[src/rtl/uart_tx_arbiter.sv]
// Round-robin arbiter sharing one frame transmitter between NUM_REQ sources,
// each with a one-frame holding register and sticky overflow/timeout flags.
module uart_tx_arbiter #(
    parameter int NUM_REQ = 4,
    parameter int DATA_W  = 64,
    parameter int BUSY_TO = 16
) (
    input  logic                          I_clk,
    input  logic                          I_rst,
    input  logic [NUM_REQ*DATA_W-1:0]     I_req_data,
    input  logic [NUM_REQ-1:0]            I_req_vld,
    output logic [NUM_REQ-1:0]            O_req_busy,
    input  logic                          I_ovf_clr,
    output logic [NUM_REQ-1:0]            O_ovf,
    input  logic                          I_tx_ready,
    output logic [DATA_W-1:0]             O_tx_data,
    output logic                          O_tx_en,
    output logic [$clog2(NUM_REQ)-1:0]    O_tx_src,
    output logic [31:0]                   O_frame_cnt,
    output logic                          O_timeout
);

    localparam int IDX_W = $clog2(NUM_REQ);
    localparam int TMR_W = $clog2(BUSY_TO);

    typedef enum logic [1:0] {
        ST_IDLE,
        ST_WAIT_LO,
        ST_WAIT_HI
    } state_t;

    state_t               r_state;
    state_t               w_state_nxt;
    logic [TMR_W-1:0]     r_tmr;
    logic [TMR_W-1:0]     w_tmr_nxt;
    logic                 w_issue;
    logic                 w_to_hit;

    logic [NUM_REQ-1:0]   r_pend;
    logic [NUM_REQ-1:0]   w_pend_nxt;
    logic [NUM_REQ-1:0]   w_take;
    logic [NUM_REQ-1:0]   w_ovf_set;
    logic [IDX_W-1:0]     r_ptr;
    logic [DATA_W-1:0]    r_hold [NUM_REQ];
    logic [NUM_REQ-1:0]   r_ovf;
    logic                 r_timeout;
    logic [DATA_W-1:0]    r_tx_data;
    logic [IDX_W-1:0]     r_tx_src;
    logic                 r_tx_en;
    logic [31:0]          r_frame_cnt;

    logic                 w_gnt_vld;
    logic [IDX_W-1:0]     w_gnt_idx;
    logic [IDX_W-1:0]     w_scan;

    // Descending scan so the pending index closest to r_ptr is the last one written.
    always_comb begin
        w_gnt_vld = 1'b0;
        w_gnt_idx = '0;
        w_scan    = '0;
        for (int k = NUM_REQ - 1; k >= 0; k--) begin
            w_scan = IDX_W'((int'(r_ptr) + k) % NUM_REQ);
            if (r_pend[w_scan]) begin
                w_gnt_vld = 1'b1;
                w_gnt_idx = w_scan;
            end
        end
    end

    always_ff @(posedge I_clk) begin
        if (I_rst) begin
            r_state <= ST_IDLE;
            r_tmr   <= '0;
        end else begin
            r_state <= w_state_nxt;
            r_tmr   <= w_tmr_nxt;
        end
    end

    always_comb begin
        w_state_nxt = r_state;
        w_tmr_nxt   = r_tmr;
        w_issue     = 1'b0;
        w_to_hit    = 1'b0;
        case (r_state)
            ST_IDLE: begin
                if (I_tx_ready && w_gnt_vld) begin
                    w_issue     = 1'b1;
                    w_tmr_nxt   = '0;
                    w_state_nxt = ST_WAIT_LO;
                end
            end
            ST_WAIT_LO: begin
                if (!I_tx_ready) begin
                    w_state_nxt = ST_WAIT_HI;
                end else begin
                    w_tmr_nxt = r_tmr + 1'b1;
                    if (r_tmr == TMR_W'(BUSY_TO - 1)) begin
                        w_to_hit    = 1'b1;
                        w_state_nxt = ST_IDLE;
                    end
                end
            end
            ST_WAIT_HI: begin
                if (I_tx_ready) begin
                    w_state_nxt = ST_IDLE;
                end
            end
            default: begin
                w_state_nxt = ST_IDLE;
            end
        endcase
    end

    // A strobe to the requester being granted this cycle refills its slot instead of overflowing.
    always_comb begin
        w_pend_nxt = r_pend;
        w_take     = '0;
        w_ovf_set  = '0;
        for (int i = 0; i < NUM_REQ; i++) begin
            if (w_issue && (w_gnt_idx == IDX_W'(i))) begin
                w_pend_nxt[i] = 1'b0;
            end
            if (I_req_vld[i]) begin
                if (!r_pend[i] || (w_issue && (w_gnt_idx == IDX_W'(i)))) begin
                    w_take[i]     = 1'b1;
                    w_pend_nxt[i] = 1'b1;
                end else begin
                    w_ovf_set[i] = 1'b1;
                end
            end
        end
    end

    always_ff @(posedge I_clk) begin
        for (int i = 0; i < NUM_REQ; i++) begin
            if (w_take[i]) begin
                r_hold[i] <= I_req_data[i*DATA_W +: DATA_W];
            end
        end
    end

    always_ff @(posedge I_clk) begin
        if (I_rst) begin
            r_pend      <= '0;
            r_ptr       <= '0;
            r_ovf       <= '0;
            r_timeout   <= 1'b0;
            r_tx_data   <= '0;
            r_tx_src    <= '0;
            r_tx_en     <= 1'b0;
            r_frame_cnt <= '0;
        end else begin
            r_pend    <= w_pend_nxt;
            r_tx_en   <= w_issue;
            r_ovf     <= (I_ovf_clr ? '0 : r_ovf) | w_ovf_set;
            r_timeout <= (I_ovf_clr ? 1'b0 : r_timeout) | w_to_hit;
            if (w_issue) begin
                r_tx_data   <= r_hold[w_gnt_idx];
                r_tx_src    <= w_gnt_idx;
                r_ptr       <= (w_gnt_idx == IDX_W'(NUM_REQ - 1)) ? '0 : w_gnt_idx + 1'b1;
                r_frame_cnt <= r_frame_cnt + 32'd1;
            end
        end
    end

    assign O_req_busy  = r_pend;
    assign O_ovf       = r_ovf;
    assign O_timeout   = r_timeout;
    assign O_tx_data   = r_tx_data;
    assign O_tx_src    = r_tx_src;
    assign O_tx_en     = r_tx_en;
    assign O_frame_cnt = r_frame_cnt;

endmodule
[config.mk]
export PLATFORM = ihp-sg13g2
export DESIGN_NAME = uart_tx_arbiter
export DESIGN_NICKNAME = d
export VERILOG_FILES = /design/src/rtl/uart_tx_arbiter.sv
export SDC_FILE = /design/constraint.sdc
export NUM_CORES = 1
export LEC_CHECK = 0
export BUFFER_PORTS_ARGS = -buffer_cell sg13g2_buf_2
export CORE_UTILIZATION = 30
export DETAILED_ROUTE_END_ITERATION = 7
export PLACE_DENSITY = 0.46
export REMOVE_ABC_BUFFERS = 1
export SLEW_MARGIN = 15
export SYNTH_ARGS = -nofsm -noshare
export SYNTH_HDL_FRONTEND = slang
export SYNTH_SLANG_ARGS = --single-unit
[constraint.sdc]
create_clock -name I_clk -period 2.3 [get_ports I_clk]
set_clock_uncertainty 0.05 [all_clocks]
set_input_delay 0.23 -clock I_clk [delete_from_list [all_inputs] [get_ports I_clk]]
set_output_delay 0.23 -clock I_clk [all_outputs]
set_load 0.05 [all_outputs]
[Word-level counts from Yosys, hierarchy flattened]
Memory sizes are Yosys's and may differ from the RTL's. A register that Yosys moved wholly into a read port is not among the register bits.
Cells that the tools add are included.
Cells by class
  add/subtract/negate cells: 6
  reductions and logical operators: 18
  bitwise gates (word level): 2
  eq/ne operators: 10
  mux-type cells: 68
  magnitude comparators: 4
Operator list (count)
  1-bit 2-to-1 mux: 50
  32-bit by 1-bit adder with 32-bit output, second input constant: 1
  2-bit 2-to-1 mux: 9
  2-bit by 3-bit less-than comparator with 1-bit output, second input constant: 4
  4-bit 2-to-1 mux: 3
  1-bit binary-select mux with 2-bit select: 4
  4-bit case mux with 2 select lines: 1
  2-bit equality test, second input constant: 3
  2-bit inequality test, second input constant: 3
  2-bit case mux with 3 select lines: 1
  3-bit AND reduction: 2
  1-bit logical AND: 5
  2-bit by 1-bit adder with 2-bit output, second input constant: 2
  2-bit adder, second input constant: 2
  4-bit by 1-bit adder with 4-bit output, second input constant: 1
  2-bit by 1-bit equality test with 1-bit output, second input constant: 2
  4-bit equality test, second input constant: 1
  1-bit zero test: 4
  2-bit zero test: 2
  1-bit logical OR: 4
  4-bit OR: 1
  3-bit inequality test, second input constant: 1
  2-bit nonzero test: 1
  1-bit OR: 1
Storage, ports and cells
  bits of input ports: 264
  RAM bits: 256
  memories kept: 1
  word-level logic and storage cells: 118
  flip-flop bits (word level): 52
Memory list
  r_hold: words 4, width 64, read ports 1, clocked after Yosys merged registers in 1, wr ports 4, line 44  | logic [DATA_W-1:0] r_hold [NUM_REQ];

[Logic depth before layout (Yosys ltp)]
Gate-level depths: netlist of the first run.
  word-level depth: 16
  gate-level depth with buffers: 10
  gate-level depth less buffers: 6

[Worst setup path after synthesis of the first run]
OpenSTA, ideal clock, no wires.
  path kind: reg-to-reg
  start point: register r_pend[2], in the netlist O_req_busy[2]
  end point: memory r_hold[1][10]
  path buffers: 3
  arrival: 1.445 ns
  library setup time: 0.122 ns
  setup slack: 0.683 ns
  required time: 2.128 ns
  cell stages (with the launch flop): 10
  cells stage by stage: dfrbpq_1 > buf_16 > nor2b_2 > a221oi_1 > nand2b_2 > nand3_1 > a21oi_2 > buf_16 > buf_16 > mux2_1
RTL lines
  from (decl): line 39  | logic [NUM_REQ-1:0] r_pend;
  from (signal assigned): line 154  | r_pend <= w_pend_nxt;
  to (decl): line 44

==> impl_metrics.ini, run 1 <==
[synthesis]
syn_inst = 1242
synthXorXnorAreaFrac_pct = 1.57
yosys.area.top_type_share_pct = 59.9
syn_area_per_cell_sq_um = 24.5
ys.flop_type = dfrbpq_1
synth-simple-area-share_pct = 6.97
synth-compound-area-share_pct = 3.26
yosys_warnings = 1
synth_common_cells = mux2_1 (383), dfrbpq_1 (372), nand2_1 (148)
ys_ff_latch = 372
ys_types = 34
seq_area_frac_synth_pct = 59.9
synth_area_leaders = dfrbpq_1 (60%), mux2_1 (23%), nand2_1 (3.5%)
syn_area_sq_um = 30400
synth_comb_area_leader = multiplexers
yosysTopAreaCell = dfrbpq_1
synthMuxAreaShare_pct = 23.2
yosysMostFrequentCell = mux2_1

[cells_and_area]
final_area_sq_um = 38600
fin_cells = 2079
drive_gt1_share_pct = 22.9
nets = 2343
synthToLayoutAreaGrowth_pct = 26.9
num_antenna_cells = 0

[place]
pre_cts_ws_ns = 0.247
portBuffers = 371
routabilityCongestion = 0.577
dpl.cell_count = 2020
placed_area_sq_um = 36000
detailed_place_hpwl_um = 58800

[floorplanning]
dieHeight_um = 354
io_pins = 372
die-area_sq_um = 125000
num_rows = 83
die_x_um = 354
placeableCoreArea_sq_um = 99800
initial_core_util_pct = 30.5
tap_cells = 0

[timing]
tightest_slew_ns = 0.490
min_period_ns = 2.14
hold_violations = 0
drv_fanout = 0
rsz0062_at_grt = false
slew_headroom_pct = 80.4
whs_ns = 0.0791
timing.final.ws_setup_ns = 0.161
finalSetupViolations = 0
fmax_mhz = 467
final-max-slew-violation-count = 0
finalCritPeriodShare_pct = 93.0

[power]
p_leak_nw = 4070
switching_share_pct = 19.0
internal_power_w = 0.0147
comb_power_share_pct = 12.6
p_sw_w = 0.00343
power_frac_seq_pct = 56.6
p_per_area_nw_per_um2 = 469
clkPwrFrac_pct = 30.8
peakVddDrop_uv = 14400

[clock_tree]
clock_path_buffers = 3
cts-root-buf = buf_16
cts_made_buffers = 56
postCtsSetupBuffers = 0
insertion_delay_ns = 0.28
cts_tree = built
htree_levels = 3
clk_pin_slew_ns = 0.03
cts.sinks = 372

[setup_path]
critPathBufInv = 5
max_stage_delay_ns = 0.36
crit_path_end_kind = flip-flop
crit_type = input port to flip-flop
r2r_slack_ns = 0.25
crit_cells = 10
worstPathArrival_ns = 2.26
required_ns = 2.42
path_max_fanout = 8
cp-start-kind = input port
crit_family = buffers and inverters
slowest_stage = dlygate4sd3_1
cp_cell_sequence = dlygate4sd3_1 -> buf_2 -> nand2b_2 -> nor3_1 -> buf_1 -> nand4_1 -> o21ai_1 -> buf_2 -> buf_1 -> mux2_1
reg2regPathDepth = 8

[routing]
dr.first_iter.drc_count = 435
via_per_inst = 5.20
wirelength_um = 72700
drc = 0
num_vias = 10811
antenna_left = 0
wl_per_cell_um = 35.0
drt_first_pass_iters = 4

[grt]
grt_antenna_before_repair = 0
grt_overflow = 0
grt_pass1_wl_um = 103000
grt_pass1_vias = 12447
grt_max_degree = 9
grt_usage_pct = 7.48

[min_path]
worstHoldPathCells = 3
hold_path.class = input port to flip-flop

[outcome]
status = completed

[flow_run]
maxCapViolCount = 0
-- registers in the layout, summed over array words and instances (netlist names) --
signal       cells
O_frame_cnt     32
r_hold         256
O_tx_src         2
r_tmr            4
r_ptr            2
r_state          2
O_tx_en          1
O_timeout        1
O_ovf            4
O_req_busy       4
O_tx_data       64
-- layout make-up --
type / instances / area [sq um]
fill: 6114 / 61200
timing repair buffer: 492 / 4410
sequential: 372 / 18200
tie: 372 / 2700
clock buffer: 57 / 2590
clock inverter: 1 / 10.9
inverter: 9 / 49.0
multi-input combinational: 776 / 10600
-- path summary, 6_finish.rpt --
check	startpoint	end
worst max register to register	O_req_busy[2]	r_hold[0][31]
worst min-delay path	I_req_vld[3]	O_req_busy[3]
worst min register to register	O_tx_data[34]	O_tx_data[34]
worst max-delay path	I_tx_ready	r_hold[0][31]
-- worst reg2reg max path, stage delays in order (launching register included) --
cell	delay, ns
dfrbpq_1	0.27
nor4_1	0.11
nor3_1	0.19
buf_1	0.22
nand4_1	0.14
o21ai_1	0.23
buf_2	0.26
buf_1	0.25
mux2_1	0.22
-- metrics by stage --
| step | power (W) | util, % | setup TNS, ns |
|---|---|---|---|
| floorplan | 0.0120 | - | -466.65 |
| detailed placement | 0.0126 | 36.1 | 0 |
| finish | 0.0181 | 38.7 | 0 |
| global placement | 0.0126 | 36.1 | 0 |
| CTS | 0.0183 | 38.7 | 0 |
| global route | 0.0188 | 38.7 | 0 |
-- per-layer routing --
| metal | vias to the layer above | wire length [um] | share of wire [%] | global-route usage (%) |
|---|---|---|---|---|
| Metal1 | 5981 | - | - | - |
| Metal4 | 0 | 410 | 0.56 | 0.0168 |
| Metal5 | - | 0 | 0 | 0 |
| Metal2 | 4771 | 30200 | 42 | 13.9 |
| Metal3 | 59 | 42100 | 58 | 15.6 |
-- logic make-up after synthesis --
logic type	Yosys count
and+or+nand+nor	261
xor gates and xnor gates	33
other	1
DFF	372
AOI/OAI and AO/OA	94
buffers and inverters	93
muxes	388
-- power by group through the flow --
stage	logic [W]	registers, W	clock network, W
2_1_floorplan	0.00157	0.0105	0
3_3_place_gp	0.00230	0.0103	0
3_5_place_dp	0.00231	0.0103	0
4_1_cts	0.00232	0.0103	0.00569
5_1_grt	0.00248	0.0103	0.00593
6_report	0.00228	0.0103	0.00558
-- layout by cell type (no fill, tap or decap), drive strengths merged --
cell type    count
a21o             2
a21oi           15
a221oi           1
a22oi           65
and2             8
and3             6
and4             4
buf            548
dfrbpq         372
dlygate4sd3      1
inv             10
mux2           388
nand2          148
nand2b           8
nand3           17
nand4           11
nor2            43
nor2b            6
nor3             6
nor4             2
o21ai           11
or2              1
or3              1
tiehi          372
xnor2           12
xor2            21
-- timing repair --
item | 4_1_cts | 5_1_grt
hold endpoints to repair | 1 | 0
resized for setup | 0 | 0
hold buffers | 1 | 0
No activity file was read; power rests on OpenSTA's default activity.
==> run 2: changes to the inputs <==
--- a/config.mk
+++ b/config.mk
@@ -9,6 +9,7 @@
 export CORE_UTILIZATION = 30
 export DETAILED_ROUTE_END_ITERATION = 7
 export PLACE_DENSITY = 0.46
+export RECOVER_POWER = 50
 export REMOVE_ABC_BUFFERS = 1
 export SLEW_MARGIN = 15
 export SYNTH_ARGS = -nofsm -noshare
==> impl_metrics.ini, run 2 (synthesis gave the netlist of run 1 again) <==
[outcome]
status = completed

[grt]
grt_max_degree = 9
grt_usage_pct = 7.48
grt_pass1_wl_um = 103000
grt_antenna_before_repair = 0
grt_pass1_vias = 12447
grt_overflow = 0

[routing]
via_per_inst = 5.18
drc = 0
dr.first_iter.drc_count = 422
drt_first_pass_iters = 4
wl_per_cell_um = 34.9
num_vias = 10766
wirelength_um = 72500
antenna_left = 0

[timing]
tightest_slew_ns = 0.491
tns_ns = 0
whs_ns = 0.0784
hold_violations = 0
fmax_mhz = 458
min_period_ns = 2.18
finalSetupViolations = 0
finalCritPeriodShare_pct = 95.0
final-max-slew-violation-count = 0
slew_headroom_pct = 80.4
drv_fanout = 0
rsz0062_at_grt = false

[cells_and_area]
final_area_sq_um = 38400
ff_latch_area_sq_um = 18200
largest-register = r_hold
synthToLayoutAreaGrowth_pct = 26.1
num_antenna_cells = 0
layout_commonest_cell = mux2_1
largest_reg_flops = 256
nets = 2343
drive_gt1_share_pct = 17.2
fillers = 6144
multiInputGateArea_sq_um = 10600
most-common-layout-cells = mux2_1 (383), dfrbpq_1 (372), tiehi (372)

[place]
detailed_place_hpwl_um = 58800
placed_area_sq_um = 36000
portBuffers = 371
routabilityCongestion = 0.577

[floorplanning]
io_pins = 372
die_x_um = 354
placeableCoreArea_sq_um = 99800
initial_core_util_pct = 30.5
num_rows = 83
tap_cells = 0
dieHeight_um = 354
die-area_sq_um = 125000

[clock_tree]
cts.sinks = 372
clock_path_buffers = 3
clk_pin_slew_ns = 0.03
cts_tree = built
postCtsSetupBuffers = 0
insertion_delay_ns = 0.29
cts_resized = 0
htree_levels = 3
cts-root-buf = buf_16
cts_made_buffers = 56

[setup_path]
timing.rr.end = r_hold[1][58]
crit_end = r_hold[0][31]
r2r_slack_ns = 0.25
startpoint = I_tx_ready
crit_path_end_kind = flip-flop
path_max_fanout = 8
reg2reg_from = O_req_busy[0]
required_ns = 2.42
cp-start-kind = input port
worstPathArrival_ns = 2.30
crit_type = input port to flip-flop
reg2regPathDepth = 9

[power]
finalPower_w = 0.0181
p_per_area_nw_per_um2 = 471
peakVddDrop_uv = 14400
p_leak_nw = 4070

[min_path]
hold_path.class = input port to flip-flop

[flow_run]
maxCapViolCount = 0
## run 2: changes by cell type in the layout (fill, tap and decap cells not counted)
| cell | previous run | this run |
|---|---|---|
| nor4_1 | 1 | 2 |
| buf_1 | 85 | 200 |
| a21oi_2 | 2 | 1 |
| buf_2 | 399 | 284 |
| nor2b_2 | 2 | 1 |
| nand2b_1 | 6 | 7 |
| nor2b_1 | 4 | 5 |
| nor4_2 | 1 | 0 |
| nand2b_2 | 2 | 1 |
| a21oi_1 | 13 | 14 |
## run 2: worst min path at each step
stage / startpoint / end / depth (start not counted)
global placement: O_tx_data[45] / O_tx_data[45] / 2
floorplan: I_rst / O_ovf[1] / 1
CTS: I_req_data[32] / r_hold[0][32] / 2
finish: I_req_vld[3] / O_req_busy[3] / 3
global route: I_req_data[157] / r_hold[2][29] / 2
detailed placement: O_tx_data[58] / O_tx_data[58] / 2
## run 2: layer usage
layer	wire, um	GRT usage (%)	vias to the layer above
Metal4	228	0.0168	0
Metal3	42100	15.6	42
Metal2	30200	13.9	4745
Metal1	-	-	5979
Metal5	0	0	-
## run 2: per-stage QoR
| step | std cells | utilization (%) | setup WS, ns |
|---|---|---|---|
| after global routing | 2079 | 38.4 | 0.0519 |
| after CTS | 2079 | 38.7 | 0.202 |
| after global placement | 2020 | 36.1 | 0.274 |
| final | 2079 | 38.4 | 0.115 |
| after detailed placement | 2020 | 36.1 | 0.247 |
| after floorplan | 1529 | - | -1.78 |
## run 2: cell type report
cell class | count | area share [%]
multi-input combinational | 776 | 27.7
clock inverter | 1 | 0.0284
tie | 372 | 7.03
clock buffer | 57 | 6.74
inverter | 9 | 0.128
sequential | 372 | 47.5
timing repair buffer | 492 | 10.9
## run 2: power by group
group / total [W] / switching (W) / internal, W
sequential: 0.0102 / 0.000362 / 0.00988
combinational: 0.00224 / 0.00110 / 0.00114
clock: 0.00558 / 0.00197 / 0.00361
total: 0.0181 / 0.00343 / 0.0146
## run 2: critical path, stage by stage
cell           delay, ns
dlygate4sd3_1       0.37
buf_1               0.11
nand2b_2            0.10
nor3_1              0.18
buf_1               0.22
nand4_1             0.14
o21ai_1             0.22
buf_2               0.25
buf_1               0.25
mux2_1              0.21
## run 2: what timing repair did
action,CTS,global route
hold buffers,1,0
endpoints found under the hold margin,1,0
setup endpoints to repair,0,0
==> run 3: changes to the inputs <==
--- a/config.mk
+++ b/config.mk
@@ -9,7 +9,7 @@
 export CORE_UTILIZATION = 30
 export DETAILED_ROUTE_END_ITERATION = 7
 export PLACE_DENSITY = 0.46
-export RECOVER_POWER = 50
+export RECOVER_POWER = 25
 export REMOVE_ABC_BUFFERS = 1
 export SLEW_MARGIN = 15
 export SYNTH_ARGS = -nofsm -noshare
==> impl_metrics.ini, run 3 (synthesis gave the netlist of run 1 again) <==
[setup_path]
cp_cell_sequence = dlygate4sd3_1 -> buf_1 -> nand2b_2 -> nor3_1 -> buf_1 -> nand4_1 -> o21ai_1 -> buf_2 -> buf_1 -> mux2_1
crit_path_end_kind = flip-flop
reg2regPathDepth = 8
r2r_slack_ns = 0.26
reg2reg_from = O_req_busy[2]
required_ns = 2.42
cp-start-kind = input port
crit_type = input port to flip-flop
worstPathArrival_ns = 2.30
cp_common_cell = buf_1
path_max_fanout = 8
timing.rr.end = r_hold[0][31]
slowest_stage = dlygate4sd3_1
max_stage_delay_ns = 0.37

[min_path]
hold_path.class = input port to flip-flop
min_from = I_req_vld[3]
hold_path_end = O_req_busy[3]
worstHoldPathCells = 3

[grt]
metal3_usage_pct = 15.6
grt_antenna_before_repair = 0
grt_overflow = 0
grt_util_metal4_pct = 0.0168
grt_util_metal2_pct = 13.9
grt_max_degree = 9
grt_usage_pct = 7.48
grt.busiest_layer = Metal3
grt_pass1_wl_um = 103000
grt_pass1_vias = 12447

[floorplanning]
io_pins = 372
placeableCoreArea_sq_um = 99800
die_x_um = 354
initial_core_util_pct = 30.5
num_rows = 83
tap_cells = 0
dieHeight_um = 354
die-area_sq_um = 125000

[routing]
num_vias = 10764
dr_wl_metal3_um = 42000
wirelength_metal2_um = 30000
wl_per_cell_um = 34.9
wirelength_um = 72500
via_per_inst = 5.18
wl_metal4_um = 507
drc = 0
dr.first_iter.drc_count = 427
drt_first_pass_iters = 4
antenna_left = 0

[timing]
whs_ns = 0.0794
timing.final.ws_setup_ns = 0.117
final-max-slew-violation-count = 0
hold_violations = 0
finalCritPeriodShare_pct = 94.9
finalSetupViolations = 0
drv_fanout = 0
fmax_mhz = 458
min_period_ns = 2.18
slew_headroom_pct = 80.5
rsz0062_at_grt = false
tightest_slew_ns = 0.488

[place]
dpl.cell_count = 2020
routabilityCongestion = 0.577
portBuffers = 371
pre_cts_ws_ns = 0.247
placed_area_sq_um = 36000
detailed_place_hpwl_um = 58800

[clock_tree]
clock_path_buffers = 3
cts-root-buf = buf_16
cts_tree = built
cts.sinks = 372
cts_resized = 0
insertion_delay_ns = 0.29
clk_pin_slew_ns = 0.03
cts_made_buffers = 56
htree_levels = 3

[cells_and_area]
drive_gt1_share_pct = 17.6
synthToLayoutAreaGrowth_pct = 26.2
largest_reg_flops = 256
largest-register = r_hold
fin_cells = 2079
fillers = 6140
most-common-layout-cells = mux2_1 (383), dfrbpq_1 (372), tiehi (372)
final_area_sq_um = 38400
num_antenna_cells = 0
layout_commonest_cell = mux2_1
nets = 2343

[power]
peakVddDrop_uv = 14400
p_sw_w = 0.00343
clkPwrFrac_pct = 30.9
power_frac_seq_pct = 56.7
comb_power_share_pct = 12.4
internal_power_w = 0.0146
switching_share_pct = 19.0
p_leak_nw = 4070
p_per_area_nw_per_um2 = 470

[flow_run]
maxCapViolCount = 0

[outcome]
status = completed
[run 3: layout make-up]
cell class / count / area (sq um) / share of cell area, %
tie cells: 372 / 2700 / 7.03
multi-input cells: 776 / 10600 / 27.7
repair buffers: 492 / 4210 / 11.0
clock inverters: 1 / 10.9 / 0.0283
clock buffers: 57 / 2590 / 6.73
flip-flops and latches: 372 / 18200 / 47.4
inverters: 9 / 49.0 / 0.128
[run 3: repair_timing]
item | in CTS | in global routing
hold endpoints to repair | 1 | 0
setup buffers | 0 | 0
hold buffers | 1 | 0
[run 3: power by group through the flow]
stage | sequential [W] | clock (W) | combinational, W
CTS | 0.0103 | 0.00569 | 0.00232
floorplan | 0.0105 | 0 | 0.00157
detailed placement | 0.0103 | 0 | 0.00231
global placement | 0.0103 | 0 | 0.00230
finish | 0.0102 | 0.00558 | 0.00224
global route | 0.0103 | 0.00593 | 0.00244
[run 3: metrics by stage]
stage	total power (W)	util, %	TNS (ns)
after global placement	0.0126	36.1	0
after floorplan	0.0120	-	-466.65
after detailed placement	0.0126	36.1	0
after CTS	0.0183	38.7	0
after global routing	0.0187	38.5	0
final	0.0181	38.5	0
[run 3: worst max path at each step]
stage	start	cells past startpoint	endpoint
after detailed placement	I_tx_ready	9	r_hold[0][31]
after global routing	I_tx_ready	10	r_hold[0][31]
after CTS	I_tx_ready	10	r_hold[0][31]
after floorplan	O_req_busy[2]	6	r_hold[0][0]
final	I_tx_ready	10	r_hold[0][31]
after global placement	I_tx_ready	9	r_hold[0][30]
[run 3: critical path: cells and delay by family]
| kind | cells | cell delay [ns] |
|---|---|---|
| AOI/OAI and AO/OA | 1 | 0.23 |
| muxes | 1 | 0.21 |
| and+or+nand+nor | 3 | 0.41 |
| buffers and inverters | 5 | 1.20 |
[run 3: metal layers]
| layer | part of all wire, % | up-vias |
|---|---|---|
| Metal4 | 0.70 | 4 |
| Metal2 | 41 | 4723 |
| Metal3 | 58 | 59 |
| Metal1 | - | 5978 |
| Metal5 | 0.0041 | - |
